[src/rtl/leitor_entrada.sv]
// -----------------------------------------------------------------------------
// leitor_entrada
//
// Input side of the battleship-style game that feeds the 4-digit 7-segment
// display driver. Three raw active-low push-buttons are synchronised,
// debounced and turned into single-cycle press events. Those events drive a
// small FSM that selects a map, confirms it, and in attack mode moves the
// target cursor and fires shots.
//
// Ports
//   clock        system clock
//   reset        synchronous, active-high reset
//   btnA         raw button (active-low): next map / next column
//   btnB         raw button (active-low): next line (attack only)
//   btnConfirma  raw button (active-low): confirm map / fire
//   ATAQUE       mode level from game control: attack
//   PREPARACAO   mode level from game control: preparation
//   DESLIGADO    mode level from game control: off (highest priority)
//   coordColuna  selected column, 0..COORD_MAX
//   coordLinha   selected line,   0..COORD_MAX
//   mapa         selected map,    0..MAPA_MAX
//   mapaPronto   map confirmed
//   disparo      one-cycle fire pulse
//   tiros        shots fired, saturating at 15
//
// Parameters
//   DEBOUNCE_CYCLES  cycles a synchronised level must persist to be accepted
//   COORD_MAX        highest column/line value (<= 7)
//   MAPA_MAX         highest map index (<= 7)
// -----------------------------------------------------------------------------
module leitor_entrada #(
  parameter int DEBOUNCE_CYCLES = 16,
  parameter int COORD_MAX       = 4,
  parameter int MAPA_MAX        = 3
) (
  input  logic       clock,
  input  logic       reset,
  input  logic       btnA,
  input  logic       btnB,
  input  logic       btnConfirma,
  input  logic       ATAQUE,
  input  logic       PREPARACAO,
  input  logic       DESLIGADO,
  output logic [2:0] coordColuna,
  output logic [2:0] coordLinha,
  output logic [2:0] mapa,
  output logic       mapaPronto,
  output logic       disparo,
  output logic [3:0] tiros
);

  // The counter only ever holds 0..DEBOUNCE_CYCLES-1: the cycle in which it
  // would reach DEBOUNCE_CYCLES is the cycle the stable level flips.
  localparam int CNT_W = (DEBOUNCE_CYCLES < 2) ? 1 : $clog2(DEBOUNCE_CYCLES);
  localparam logic [CNT_W-1:0] CNT_LAST = CNT_W'(DEBOUNCE_CYCLES - 1);

  localparam logic [2:0] COORD_TOP = 3'(COORD_MAX);
  localparam logic [2:0] MAPA_TOP  = 3'(MAPA_MAX);
  localparam logic [3:0] TIROS_TOP = 4'd15;

  localparam int N_BTN = 3;
  localparam int BTN_A = 0;
  localparam int BTN_B = 1;
  localparam int BTN_C = 2;

  // ---------------------------------------------------------------------------
  // Button conditioning: 2-FF synchroniser + debouncer + press-edge detector.
  // Bit order everywhere: [0]=A, [1]=B, [2]=Confirma.
  // ---------------------------------------------------------------------------
  logic [N_BTN-1:0] raw;
  logic [N_BTN-1:0] press;

  assign raw = {btnConfirma, btnB, btnA};

  generate
    for (genvar gi = 0; gi < N_BTN; gi++) begin : g_btn
      logic             sync1_reg;
      logic             sync2_reg;
      logic             stable_reg;
      logic             press_reg;
      logic [CNT_W-1:0] cnt_reg;

      always_ff @(posedge clock) begin
        if (reset) begin
          // Released (high) everywhere so nothing looks like a press right
          // after reset; any partial count is thrown away.
          sync1_reg  <= 1'b1;
          sync2_reg  <= 1'b1;
          stable_reg <= 1'b1;
          press_reg  <= 1'b0;
          cnt_reg    <= '0;
        end else begin
          sync1_reg <= raw[gi];
          sync2_reg <= sync1_reg;
          press_reg <= 1'b0;
          if (sync2_reg == stable_reg) begin
            cnt_reg <= '0;
          end else if (cnt_reg == CNT_LAST) begin
            // Level held long enough: accept it. Only the released->pressed
            // direction produces an event; releases are silent.
            stable_reg <= sync2_reg;
            cnt_reg    <= '0;
            press_reg  <= ~sync2_reg;
          end else begin
            cnt_reg <= cnt_reg + 1'b1;
          end
        end
      end

      assign press[gi] = press_reg;
    end
  endgenerate

  logic ev_a;
  logic ev_b;
  logic ev_c;

  assign ev_a = press[BTN_A];
  assign ev_b = press[BTN_B];
  assign ev_c = press[BTN_C];

  // ---------------------------------------------------------------------------
  // Effective mode: DESLIGADO beats ATAQUE beats PREPARACAO. When none is
  // asserted every register simply holds.
  // ---------------------------------------------------------------------------
  logic mode_off;
  logic mode_atk;
  logic mode_prep;

  assign mode_off  = DESLIGADO;
  assign mode_atk  = !DESLIGADO && ATAQUE;
  assign mode_prep = !DESLIGADO && !ATAQUE && PREPARACAO;

  // ---------------------------------------------------------------------------
  // Game FSM
  // ---------------------------------------------------------------------------
  typedef enum logic [1:0] {
    ESPERA_MAPA,
    MAPA_OK,
    ATAQUE_ATIVO
  } estado_t;

  estado_t    state_reg,  state_next;
  logic [2:0] col_reg,    col_next;
  logic [2:0] line_reg,   line_next;
  logic [2:0] mapa_reg,   mapa_next;
  logic       pronto_reg, pronto_next;
  logic [3:0] tiros_reg,  tiros_next;
  logic       fire;

  // ">=" rather than "==" keeps the value in range even if it ever were not.
  function automatic logic [2:0] inc_wrap(input logic [2:0] v, input logic [2:0] top);
    return (v >= top) ? 3'd0 : v + 3'd1;
  endfunction

  always_ff @(posedge clock) begin
    if (reset) begin
      state_reg  <= ESPERA_MAPA;
      col_reg    <= '0;
      line_reg   <= '0;
      mapa_reg   <= '0;
      pronto_reg <= 1'b0;
      tiros_reg  <= '0;
    end else begin
      state_reg  <= state_next;
      col_reg    <= col_next;
      line_reg   <= line_next;
      mapa_reg   <= mapa_next;
      pronto_reg <= pronto_next;
      tiros_reg  <= tiros_next;
    end
  end

  always_comb begin
    state_next  = state_reg;
    col_next    = col_reg;
    line_next   = line_reg;
    mapa_next   = mapa_reg;
    pronto_next = pronto_reg;
    tiros_next  = tiros_reg;
    fire        = 1'b0;

    if (mode_off) begin
      // Power-off wipes the game; debouncers keep running but their events
      // are simply not consumed here.
      state_next  = ESPERA_MAPA;
      col_next    = '0;
      line_next   = '0;
      mapa_next   = '0;
      pronto_next = 1'b0;
      tiros_next  = '0;
    end else if (mode_atk) begin
      case (state_reg)
        ESPERA_MAPA: begin
          // No attack without a confirmed map: all events ignored.
        end
        MAPA_OK: begin
          // Entry cycle into attack; events seen here are dropped.
          state_next = ATAQUE_ATIVO;
        end
        ATAQUE_ATIVO: begin
          // A, B and Confirma are independent and may coincide. The fire
          // pulse is combinational from the event so it is seen alongside
          // the coordinates that were current before this cycle's moves.
          if (ev_a) col_next  = inc_wrap(col_reg, COORD_TOP);
          if (ev_b) line_next = inc_wrap(line_reg, COORD_TOP);
          if (ev_c) begin
            fire       = 1'b1;
            tiros_next = (tiros_reg == TIROS_TOP) ? tiros_reg : tiros_reg + 4'd1;
          end
        end
        default: state_next = ESPERA_MAPA;
      endcase
    end else if (mode_prep) begin
      case (state_reg)
        ESPERA_MAPA: begin
          if (ev_a) mapa_next = inc_wrap(mapa_reg, MAPA_TOP);
          if (ev_c) begin
            pronto_next = 1'b1;
            state_next  = MAPA_OK;
          end
        end
        MAPA_OK: begin
          // Changing the map after confirming it withdraws the confirmation.
          if (ev_a) begin
            mapa_next   = inc_wrap(mapa_reg, MAPA_TOP);
            pronto_next = 1'b0;
            state_next  = ESPERA_MAPA;
          end
        end
        ATAQUE_ATIVO: begin
          // Leaving attack keeps coordinates and shot count.
          state_next = MAPA_OK;
        end
        default: state_next = ESPERA_MAPA;
      endcase
    end
  end

  assign coordColuna = col_reg;
  assign coordLinha  = line_reg;
  assign mapa        = mapa_reg;
  assign mapaPronto  = pronto_reg;
  assign tiros       = tiros_reg;
  assign disparo     = fire;

endmodule
[config.mk]
export PLATFORM = ihp-sg13g2
export DESIGN_NAME = leitor_entrada
export DESIGN_NICKNAME = d
export VERILOG_FILES = /design/src/rtl/leitor_entrada.sv
export SDC_FILE = /design/constraint.sdc
export NUM_CORES = 1
export LEC_CHECK = 0
export ABC_CLOCK_PERIOD_IN_PS = 1850
export BUFFER_PORTS_ARGS = -buffer_cell sg13g2_buf_2
export CAP_MARGIN = 30
export CORE_MARGIN = 30
export CORE_UTILIZATION = 55
export DETAILED_ROUTE_END_ITERATION = 10
export PLACE_DENSITY = 0.81
export SYNTH_ARGS = -nofsm -noshare
export SYNTH_HDL_FRONTEND = slang
export SYNTH_SLANG_ARGS = --single-unit
[constraint.sdc]
create_clock -name clock -period 1.85 [get_ports clock]
set_input_delay 0.2775 -clock clock [delete_from_list [all_inputs] [get_ports clock]]
set_output_delay 0.2775 -clock clock [all_outputs]
set_load 0.02 [all_outputs]
[ihp-sg13g2_excerpts/config.mk]
# From ihp-sg13g2/config.mk (excerpt)
# The design's config.mk overrides what is set with ?=.
export DONT_USE_CELLS += \
sg13g2_lgcp_1 \
sg13g2_sighold \
sg13g2_slgcp_1 \
sg13g2_dfrbp_2
export IO_PLACER_V ?= Metal2
export IO_PLACER_H ?= Metal3
export MIN_ROUTING_LAYER    ?= Metal2
export MAX_ROUTING_LAYER    ?= Metal5
[ihp-sg13g2_excerpts/tech.lef]
# From ihp-sg13g2/lef/sg13g2_tech.lef (excerpt)
LAYER Metal1
  TYPE ROUTING ;
  DIRECTION HORIZONTAL ;
  PITCH 0.42 ;
  WIDTH 0.16 ;
END Metal1
LAYER Metal2
  TYPE ROUTING ;
  DIRECTION VERTICAL ;
  PITCH 0.48 ;
  WIDTH 0.20 ;
END Metal2
LAYER Metal3
  TYPE ROUTING ;
  DIRECTION HORIZONTAL ;
  PITCH 0.42 ;
  WIDTH 0.20 ;
END Metal3
LAYER Metal4
  TYPE ROUTING ;
  DIRECTION VERTICAL ;
  PITCH 0.48 ;
  WIDTH 0.20 ;
END Metal4
LAYER Metal5
  TYPE ROUTING ;
  DIRECTION HORIZONTAL ;
  PITCH 0.42 ;
  WIDTH 0.20 ;
END Metal5
# From ihp-sg13g2/lef/sg13g2_stdcell.lef (excerpt)
SITE CoreSite
  CLASS CORE ;
  SIZE 0.48 BY 3.78 ;
END CoreSite
[ihp-sg13g2_excerpts/setRC.tcl]
# From ihp-sg13g2/setRC.tcl (excerpt)
# kohm/um and pF/um, for estimates until the routed wires are extracted.
set_layer_rc -layer Metal2 -resistance 2.53519E-03 -capacitance 1.69121E-04
set_layer_rc -layer Metal3 -resistance 1.54329E-03 -capacitance 1.82832E-04
set_layer_rc -layer Metal4 -resistance 6.31424E-04 -capacitance 1.66454E-04
set_layer_rc -layer Metal5 -resistance 6.84051E-04 -capacitance 8.57431E-05
set_wire_rc -signal -resistance 2.07259E-03 -capacitance 1.73072E-04
set_wire_rc -clock -resistance 2.48603E-03 -capacitance 1.44812E-04
[ihp-sg13g2_excerpts/cells.lib]
/* Parts of the Liberty data used for synthesis and timing (excerpt, values as in the source). It
   holds, for a selection of cell families, the type with the most total area after synthesis of the
   first run. It also covers part of the worst setup path after synthesis of the first run. Delay
   tables are given for some arcs of that path, cut to the rows and columns near its slews and
   loads. Of an arc's conditions, only those that set its delay on the path are kept. The other
   tables are samples, cut to their first index points. Everything else is left out. */
/* ihp-sg13g2/lib/sg13g2_stdcell_typ_1p20V_25C.lib */
library (sg13g2_stdcell_typ_1p20V_25C) {
  delay_model : table_lookup;
  capacitive_load_unit (1,pf);
  leakage_power_unit : "1pW";
  time_unit : "1ns";
  voltage_unit : "1V";
  nom_temperature : 25;
  nom_voltage : 1.2;
  operating_conditions (sg13g2_stdcell_typ_1p20V_25C) {
    process : 1;
    temperature : 25;
    voltage : 1.2;
  }
  lu_table_template (TIMING_DELAY_7x7ds1) {
    variable_1 : input_net_transition;
    variable_2 : total_output_net_capacitance;
  }
  power_lut_template (passive_POWER_7x1ds1) {
    variable_1 : input_transition_time;
  }
  cell (sg13g2_and2_1) {
    area : 9.072;
    pin (X) {
      direction : "output";
      function : "(A*B)";
      max_capacitance : 0.3;
      timing () {
        related_pin : "B";
        timing_sense : positive_unate;
        timing_type : combinational;
        cell_rise (TIMING_DELAY_7x7ds1) {
          index_1 ("0.0186, 0.0966, 0.174");
          index_2 ("0.001, 0.0234, 0.039");
          values ( \
            "0.0708644, 0.139707, 0.183297", \
            "0.101782, 0.171414, 0.21506", \
            "0.12286, 0.19369, 0.237393" \
          );
        }
      }
    }
    pin (A) {
      direction : "input";
      capacitance : 0.00254256;
    }
    pin (B) {
      direction : "input";
      capacitance : 0.00253612;
    }
  }
  cell (sg13g2_dfrbpq_1) {
    area : 48.9888;
    cell_leakage_power : 510.516;
    pin (Q) {
      direction : "output";
      function : "IQ";
      max_capacitance : 0.3;
    }
    pin (CLK) {
      direction : "input";
      capacitance : 0.00276968;
      internal_power () {
        rise_power (passive_POWER_7x1ds1) {
          index_1 ("0.0186, 0.0966");
          values ( \
            "0.0110468, 0.0106605" \
          );
        }
      }
    }
    pin (D) {
      direction : "input";
      capacitance : 0.00141962;
    }
    pin (RESET_B) {
      direction : "input";
      capacitance : 0.00508666;
    }
    ff (IQ,IQN) {
      clear : "RESET_B'";
      clocked_on : "CLK";
      next_state : "D";
    }
  }
  cell (sg13g2_mux2_1) {
    area : 18.144;
    cell_leakage_power : 246.339;
    pin (X) {
      direction : "output";
      function : "(!S*A0)+(S*A1)";
      max_capacitance : 0.3;
      timing () {
        related_pin : "S";
        timing_sense : negative_unate;
        timing_type : combinational;
        when : "(A0 * !A1)";
        cell_rise (TIMING_DELAY_7x7ds1) {
          index_1 ("0.0966, 0.174");
          index_2 ("0.001, 0.0234, 0.039");
          values ( \
            "0.148863, 0.218209, 0.261906", \
            "0.169573, 0.238893, 0.282511" \
          );
        }
      }
    }
    pin (A0) {
      direction : "input";
      capacitance : 0.00278055;
    }
    pin (A1) {
      direction : "input";
      capacitance : 0.00288461;
    }
    pin (S) {
      direction : "input";
      capacitance : 0.00505031;
    }
  }
  cell (sg13g2_nand3_1) {
    area : 9.072;
    pin (Y) {
      direction : "output";
      function : "!(A*B*C)";
      max_capacitance : 0.3;
      timing () {
        related_pin : "B";
        timing_sense : negative_unate;
        timing_type : combinational;
        cell_fall (TIMING_DELAY_7x7ds1) {
          index_1 ("0.0186, 0.0966, 0.174");
          index_2 ("0.001, 0.0234");
          values ( \
            "0.0533148, 0.188643", \
            "0.0793009, 0.223065", \
            "0.0964369, 0.254611" \
          );
        }
      }
    }
    pin (A) {
      direction : "input";
      capacitance : 0.00287977;
    }
    pin (B) {
      direction : "input";
      capacitance : 0.00300949;
    }
    pin (C) {
      direction : "input";
      capacitance : 0.00297917;
    }
  }
  cell (sg13g2_nor2_1) {
    area : 7.2576;
    cell_leakage_power : 82.9235;
    pin (Y) {
      direction : "output";
      function : "!(A+B)";
      max_capacitance : 0.3;
    }
    pin (A) {
      direction : "input";
      capacitance : 0.00304068;
    }
    pin (B) {
      direction : "input";
      capacitance : 0.00291906;
    }
  }
  cell (sg13g2_nor2b_2) {
    area : 12.7008;
    pin (Y) {
      direction : "output";
      function : "!(A+!B_N)";
      max_capacitance : 0.6;
      timing () {
        related_pin : "B_N";
        timing_sense : positive_unate;
        timing_type : combinational;
        cell_rise (TIMING_DELAY_7x7ds1) {
          index_1 ("0.0186, 0.0966");
          index_2 ("0.001, 0.0468");
          values ( \
            "0.0785573, 0.213982", \
            "0.116584, 0.252127" \
          );
        }
      }
    }
    pin (A) {
      direction : "input";
      capacitance : 0.00567165;
    }
    pin (B_N) {
      direction : "input";
      capacitance : 0.00268047;
    }
  }
  cell (sg13g2_xor2_1) {
    area : 14.5152;
    cell_leakage_power : 184.817;
    pin (X) {
      direction : "output";
      function : "(A^B)";
      max_capacitance : 0.3;
    }
    pin (A) {
      direction : "input";
      capacitance : 0.00574527;
    }
    pin (B) {
      direction : "input";
      capacitance : 0.00513561;
    }
  }
}
# The excerpt's cells in the synthesized netlist of the first run
[synth_cell_usage]
columns = ["cell", "n", "total_area_um2"]
rows = [
  ["dfrbpq_1", 39, 1910.6],
  ["xor2_1", 11, 159.7],
  ["nor2_1", 21, 152.4],
  ["mux2_1", 6, 108.9],
  ["nand3_1", 9, 81.6],
  ["and2_1", 5, 45.4],
  ["nor2b_2", 2, 25.4],
  ["other types (19)", 73, 680.4],
  ["total", 166, 3164.3],
]

# Cell delays on the worst setup path before layout of the first run
# OpenSTA, ideal clock, no wires.
[synth_path_start]
path_type = "in2reg"
input_arrival_ns = 0.2775
[synth_path_arcs]
columns = ["cell", "arc", "edge_in_out", "input_transition_ns", "load_cap_pF", "cell_delay_ns"]
rows = [
  ["nor2b_2", "B_N->Y", "rise->rise", 0.0000, 0.0170, 0.1167],
  ["nand3_1", "B->Y", "rise->fall", 0.0874, 0.0150, 0.1656],
  ["mux2_1", "S->X", "fall->rise", 0.1485, 0.0026, 0.1677],
  ["and2_1", "B->X", "rise->rise", 0.0350, 0.0014, 0.0786],
]
[synth_capture]
t_arrival_ns = 0.8061
required_time_ns = 1.7326
setup_slack_ns = 0.9265

==> metrics.yaml, run 1 <==
netlist.area_leader.share_pct: 60.4
placed_area_um2: 3630
grtUsageTotal_pct: 3.55
cts_buffers: 9
synth.most_common_cell: "dfrbpq_1"
power_density_nw_per_um2: 404
cts_resized: 0
die_x_um: 136
drtIter0Drc: 54
drc: 0
worst_pin_slew_ps: 254
cp.required_ps: 1570
leakage_nw: 135
largest_reg_flops: 12
worstPathArrival_ps: 920
wl_per_cell_um: 18.6
cap_violations: 0
drt-total-wl_um: 4360
rr_startpoint: "state_reg[1]$_SDFFE_PP0P_"
status: "completed"
synthesis.area_um2: 3160
slew_headroom_pct: 89.9
ctsHoldBuffers: 0
finalHoldViolations: 0
rsz0062_at_grt: "false"
endpoint: "disparo"
drt-vias-per-instance: 4.90
dieArea_um2: 18500
initial_core_util_pct: 55.5
antenna_found_initial: 0
hold_path.class: "input port to register"
period_needed_ps: 1200
synth_compound_area_share_pct: 5.50
worst_setup_path_start_kind: "register"
ys_top_cells_by_count: "39 x dfrbpq_1, 21 x nor2_1, 11 x xor2_1"
startpoint: "state_reg[1]$_SDFFE_PP0P_"
cts_tree: "built"
finalNetCount: 244
die_h_um: 136
antenna_cells: 0
synth_comb_area_leader: "simple AND/OR/NAND/NOR gates"
drv_fanout: 0
overflow: 0
num_vias: 1151
antenna_left: 0
core-area_um2: 5700
grt_pass1_vias: 1223
grt_pass1_wl_um: 7150
synth_cells: 166
synthSimpleGateAreaFrac_pct: 22.1
yosys_warnings: 1
io_buffer_count: 21
io_pins: 23
clk_pin_slew_ps: 40
critPathCaptureType: "output port"
syn2layout_area_growth_pct: 19.0
fmax_ghz: 0.836
fin_tns_setup_ps: 0
worstRegToRegCells: 4
htree_levels: 3
clock_sinks: 39
hold_ws_ps: 225
synth_top_area_cell: "dfrbpq_1"
ys_seq_area_share_pct: 60.4
rrSetupSlack_ps: 840
ir_worst_vdd_mv: 2.92
worst_clock_skew_ps: 4.19
crit_path_max_fanout: 6
drive_above_1_share_pct: 14.5
synth-xor-area-share_pct: 6.42
ys_seq_elements: 39
clock_latency_ps: 220
nWellTaps: 0
rows: 20
dp_hpwl_um: 3480
instances_no_fill: 235
crit_type: "register to output port"
cts_buffer_depth: 2
synthFlopType: "dfrbpq_1"
drt_pass1_iterations: 4
setup_viol: 0
synthMuxAreaShare_pct: 3.44
timing.final.crit_share_pct: 64.6
gp_congestion: 0.499
slew_viol_final: 0
cts-root-buf: "buf_4"
synth.area.top_cells: "dfrbpq_1 60%, xor2_1 5.0%, nor2_1 4.8%, mux2_1 3.4%, or2_1 2.9%"
syn_area_per_cell_um2: 19.1
ys_types: 26
place_inst: 225
final_area_um2: 3770
cts_setup_buffers: 0
grt_max_degree: 9
fin_util_pct: 66.1
reg2reg_to: "coordLinha[2]$_SDFFE_PP0P_"
stage by stage:
stage                     worst slack [ps]  total power, mW
after CTS                              654             1.53
after floorplan                        926             1.16
after global routing                   595             1.57
after global placement                 774             1.18
after detailed placement               754             1.18
final                                  654             1.52
logic make-up after synthesis:
group / count (synthesis)
AND/OR/NAND/NOR: 78
flip-flops: 39
AO/OA/AOI/OAI: 18
XOR/XNOR: 14
buffers and inverters: 9
multiplexers: 6
other: 2
worst min-delay path by stage:
stage | start | to | slack (ps) | cells after the start
after CTS | ATAQUE | state_reg[0]$_SDFFE_PP0P_ | 210 | 2
after global routing | btnA | g_btn[0].sync1_reg$_SDFF_PP1_ | 210 | 2
after detailed placement | g_btn[2].sync2_reg$_SDFF_PP1_ | ev_c$_SDFF_PP0_ | 270 | 1
after global placement | g_btn[0].sync1_reg$_SDFF_PP1_ | g_btn[0].sync2_reg$_SDFF_PP1_ | 270 | 1
final | ATAQUE | state_reg[0]$_SDFFE_PP0P_ | 220 | 2
after floorplan | g_btn[0].sync2_reg$_SDFF_PP1_ | ev_a$_SDFF_PP0_ | 260 | 1
cells in the final DEF (no fill, tap or decap), types with 3 or more instances in the layout:
cell,count
dfrbpq_1,39
tiehi,39
and2_1,5
xor2_1,11
xnor2_1,3
inv_1,7
buf_4,9
nor2_1,21
nand2_1,7
nor3_1,3
o21ai_1,6
nand4_1,7
or2_1,10
a21oi_1,9
nand3_1,9
and3_1,5
buf_1,3
nor2b_1,4
mux2_1,6
buf_2,21
nand2b_1,3
report_power, final:
part	internal (mW)	total [mW]	switching (mW)
clock network	0.180	0.356	0.176
registers	1.13	1.13	0.00306
logic	0.0124	0.0358	0.0234
total	1.32	1.52	0.202
worst max-delay path, stage by stage, from the launching register on:
cell      delay (ps)
dfrbpq_1         240
nor2b_2          190
and3_1           160
buf_2            110
area by class of cell:
| type | instances | area (um2) |
|---|---|---|
| Tie cell | 40 | 290 |
| Multi-Input combinational cell | 116 | 1180 |
| Sequential cell | 39 | 1910 |
| Inverter | 6 | 32.7 |
| Timing Repair Buffer | 24 | 212 |
| Clock buffer | 9 | 131 |
| Fill cell | 286 | 1930 |
| Clock inverter | 1 | 5.44 |
metal layers:
| layer | GRT usage [%] | vias to the layer above | wire length, um |
|---|---|---|---|
| Metal5 | 0 | - | 0 |
| Metal4 | 0 | 0 | 58 |
| Metal3 | 5.76 | 10 | 2000 |
| Metal2 | 8.77 | 452 | 2300 |
| Metal1 | - | 689 | - |
Power figures use the tool's default switching activity.
==> run 2, diff against run 1 <==
Settings changed: ABC_CLOCK_PERIOD_IN_PS 1850 to 1000, CORE_UTILIZATION 55 to 51, PLACE_DENSITY 0.81 to 0.79.
Clock period 1.85 ns to 1 ns, I/O delays scaled along.
==> run 2 against run 1 <==
  * Sequential cell count unchanged
  * Global-route usage decreased by 0.098 points
  * Total power up 85%
  * Sequential power grew 85%
  * Clock power rose by 85%
  * Routed wire length up 3.6%
  * Critical path depth stayed put
  * Clock skew is 0.94 ps higher
  * Count of clock-buffer cells in the layout did not move
  * Critical path type unchanged
  * Hold slack worse by 130 ps
  * First-iteration DRC count rose by 24%
==> metrics.yaml, run 2 (synthesis results as in run 1) <==
hold_path.class: "input port to register"
drv_fanout: 0
nWellTaps: 0
gp_congestion: 0.498
core-area_um2: 5910
drive_above_1_share_pct: 14.1
power_density_nw_per_um2: 736
worstHoldStart: "btnB"
critPathCaptureType: "output port"
fin_tns_setup_ps: 0
period_needed_ps: 947
worst_setup_path_start_kind: "register"
drtIter0Drc: 67
drt_pass1_iterations: 4
setup_viol: 0
worstRegToRegCells: 5
grt_pass1_vias: 1214
cp.required_ps: 850
cts_buffer_depth: 2
finalHoldViolations: 0
slew_headroom_pct: 90.8
finalNetCount: 250
htree_levels: 3
rr_startpoint: "state_reg[1]$_SDFFE_PP0P_"
hold_depth: 2
drt-total-wl_um: 4520
fmax_ghz: 1.06
grt_max_degree: 9
final_cell_mix: "39 x dfrbpq_1, 39 x tiehi, 21 x nor2_1"
initial_core_util_pct: 53.5
ir_worst_vdd_mv: 4.46
grt_pass1_wl_um: 7290
grtUsageTotal_pct: 3.45
crit_type: "register to output port"
timing.final.crit_share_pct: 94.7
drc: 0
worst_clock_skew_ps: 5.13
overflow: 0
hold_ws_ps: 89.7
cts_tree: "built"
clock_latency_ps: 220
clock_sinks: 39
startpoint: "state_reg[1]$_SDFFE_PP0P_"
die_h_um: 139
rows: 20
dieArea_um2: 19300
wl_per_cell_um: 18.7
syn2layout_area_growth_pct: 20.9
die_x_um: 139
io_buffer_count: 21
io_pins: 23
worstPathArrival_ps: 800
leakage_nw: 144
total_power_mw: 2.81
antenna_cells: 0
cap_violations: 0
crit_path_max_fanout: 4
worst_pin_slew_ps: 231
cts-root-buf: "buf_4"
cts_buffers: 9
num_vias: 1196
antenna_found_initial: 0
status: "completed"
slew_viol_final: 0
dp_hpwl_um: 3510
largest_reg_flops: 12
clk_pin_slew_ps: 40
drt-vias-per-instance: 4.96
antenna_left: 0
## run 2: cell count changes in the layout (fill, tap and decap cells not counted)
| cell | before | now |
|---|---|---|
| buf_1 | 3 | 9 |
| buf_8 | 0 | 1 |
| buf_2 | 21 | 20 |
## run 2: critical path, cell delays in order (launching register included)
cell and delay, ps:
dfrbpq_1 190, nor2b_2 130, and3_1 170, buf_8 90
## run 2: layout make-up
cell class / count / area (um2)
Fill cell: 307 / 2090
Sequential cell: 39 / 1910
Multi-Input combinational cell: 116 / 1180
Tie cell: 40 / 290
Timing Repair Buffer: 30 / 270
Clock buffer: 9 / 131
Inverter: 6 / 32.7
Clock inverter: 1 / 5.44
## run 2: worst paths after layout
kind,end,slack [ps]
max,disparo,50
min,g_btn[1].sync1_reg$_SDFF_PP1_,90
max reg2reg,coordColuna[0]$_SDFFE_PP0P_,70
min reg2reg,ev_a$_SDFF_PP0_,280
## run 2: routing by layer
layer	track usage [%]	up-vias	routed length [um]
Metal1	-	698	-
Metal5	0	-	0
Metal3	5.15	6	1920
Metal4	0	0	21
Metal2	9.10	492	2570
## run 2: power breakdown
part | total [mW] | internal (mW) | switching [mW]
registers | 2.09 | 2.08 | 0.00594
clock network | 0.657 | 0.332 | 0.325
logic | 0.0681 | 0.0242 | 0.0439
total | 2.81 | 2.44 | 0.375
## run 2: through the flow
step                area, um2  util (%)  std cells  setup WS [ps]
floorplan                3440         -        204            114
global placement         3660      61.9        229            121
detailed placement       3660      61.9        229           93.2
CTS                      3800      64.2        239           1.55
global route             3820      64.7        241          -4.76
finish                   3820      64.7        241           53.0
## run 2: what timing repair did
action / 4_1_cts / 5_1_grt
endpoints found under the hold margin: 0 / 0
gates resized for setup: 0 / 1
hold buffers: 0 / 0
setup buffers: 0 / 2
setup endpoints to repair: 0 / 1
==> run 3, diff against run 2 <==
Settings changed: ABC_AREA set to 1.
==> run 3 against run 2 <==
  * Non-clock buffer count fell by 4
  * Sequential power about the same
  * First-iteration DRC count increased by 37%
  * Setup slack improved by 23 ps
  * Final area is 1.1% higher
  * Final cell count up 13%
  * Register-to-register slack hardly changed
  * Clock skew decreased by 1.0 ps
  * Core utilization down 3.2 points
  * Count of clock-buffer cells in the layout is the same
  * Largest power group unchanged
==> metrics.yaml, run 3 <==
ir_worst_vdd_mv: 13.0
finalNetCount: 282
final_cell_mix: "39 x tiehi, 38 x dfrbpq_1, 31 x nor2_1"
syn2layout_area_growth_pct: 19.6
max_stage_delay_ps: 210
overflow: 0
timing.final.crit_share_pct: 92.4
drt-vias-per-instance: 4.99
crit_path_max_fanout: 5
ys_seq_elements: 39
nWellTaps: 0
fmax_ghz: 1.08
clock_latency_ps: 230
yosys_warnings: 1
cp.required_ps: 850
power_density_nw_per_um2: 730
ctsHoldBuffers: 0
cp_slowest_cell: "dfrbpq_2"
wl_metal3_um: 1940
io_pins: 23
grt_pass1_wl_um: 7780
grtUsageTotal_pct: 3.59
synth_cells: 200
rr_startpoint: "state_reg[0]$_SDFFE_PP0P_"
ys_top_cells_by_count: "39 x dfrbpq_1, 31 x nor2_1, 30 x nand2_1"
startpoint: "state_reg[0]$_SDFFE_PP0P_"
cp_cell_sequence: "inv_4 > nand2_1 > nor2_2 > buf_2"
worst_setup_path_start_kind: "register"
fin_util_pct: 61.5
rsz0062_at_grt: "false"
antenna_found_initial: 0
core-area_um2: 6290
worstHoldStart: "btnB"
cts-root-buf: "buf_4"
initial_core_util_pct: 51.4
wl_per_cell_um: 17.4
gp_congestion: 0.501
hold_ws_ps: 80.6
clock_sinks: 39
ys_seq_area_share_pct: 59.1
dieArea_um2: 19500
cap_violations: 0
synthesis.area_um2: 3230
critPathCaptureType: "output port"
cts_buffer_depth: 2
largest_reg_flops: 12
drv_fanout: 0
die_h_um: 140
drive_above_1_share_pct: 13.2
worstPathArrival_ps: 770
grt_max_degree: 9
final_common_cell: "tiehi"
fin_ws_ps: 76.4
crit_type: "register to output port"
rows: 21
grt_pass1_vias: 1341
period_needed_ps: 924
die_x_um: 140
drtIter0Drc: 92
drt-total-wl_um: 4750
num_vias: 1362
worst_clock_skew_ps: 4.13
drc: 0
fin_tns_setup_ps: 0
cts_buffers: 9
antenna_cells: 0
synth.area.top_cells: "dfrbpq_1 59%, nor2_1 7.0%, nand2_1 6.7%, nand3_1 5.1%, inv_1 3.9%"
synth.most_common_cell: "dfrbpq_1"
synthFlopType: "dfrbpq_1"
place_ws_ps: 76.0
slew_headroom_pct: 91.0
setup_viol: 0
wl_metal4_um: 90
total_power_mw: 2.82
slew_viol_final: 0
status: "completed"
wl_metal2_um: 2720
antenna_left: 0
worst_pin_slew_ps: 225
ys_types: 23
leakage_nw: 163
hold_path.class: "input port to register"
htree_levels: 3
cts_tree: "built"
synth_top_area_cell: "dfrbpq_1"
finalHoldViolations: 0
netlist.area_leader.share_pct: 59.1
clk_pin_slew_ps: 40
syn_area_per_cell_um2: 16.2
drt_pass1_iterations: 4
io_buffer_count: 21
dp_hpwl_um: 3710
==> run 3: critical path, delay by kind of cell (launching register included) <==
family,cells,cell delay [ps]
buffers and inverters,2,150
AND/OR/NAND/NOR,2,190
flip-flops,1,210
==> run 3: path summary, 6_finish.rpt <==
check,to,slack [ps],depth (start not counted)
hold reg to reg,g_btn[1].sync2_reg$_SDFF_PP1_,270,1
hold / removal,g_btn[1].sync1_reg$_SDFF_PP1_,80,2
setup / recovery,disparo,80,4
setup reg to reg,tiros[2]$_SDFFE_PP0P_,80,7
==> run 3: repair_timing <==
action                                 in CTS  in global routing
setup endpoints to repair                   1                  2
pin swaps                                   1                  0
resized for setup                           0                  1
setup buffers                               1                  0
endpoints found under the hold margin       0                  0
==> run 3: final cells by class <==
type,count,area [um2]
fillers,349,2420
flip-flops and latches,39,1910
multi-input cells,133,1160
tie cells,40,290
repair buffers,26,227
inverters,25,143
clock buffers,9,131
clock inverters,1,5.44
==> run 3: where the power goes <==
group	internal (mW)	switching, mW
clock	0.332	0.336
combinational	0.0206	0.0460
sequential	2.08	0.00446
==> run 3: through the flow <==
step | cell area, um2 | instances
floorplan | 3510 | 238
detailed placement | 3720 | 262
global route | 3870 | 273
CTS | 3860 | 273
global placement | 3720 | 262
finish | 3870 | 273
==> run 3: cell families after synthesis <==
group / share of synthesized area, %
AND/OR/NAND/NOR: 27.5
flip-flops: 59.1
buffers and inverters: 4.66
AO/OA/AOI/OAI: 5.61
XOR/XNOR: 2.69
other: 0.449
==> run 3: metal layers <==
metal / global-route usage (%) / share of wire, % / vias to the layer above
Metal1: - / - / 778
Metal2: 9.75 / 57 / 568
Metal3: 5.15 / 41 / 16
Metal4: 0 / 1.9 / 0
Metal5: 0 / 0 / -
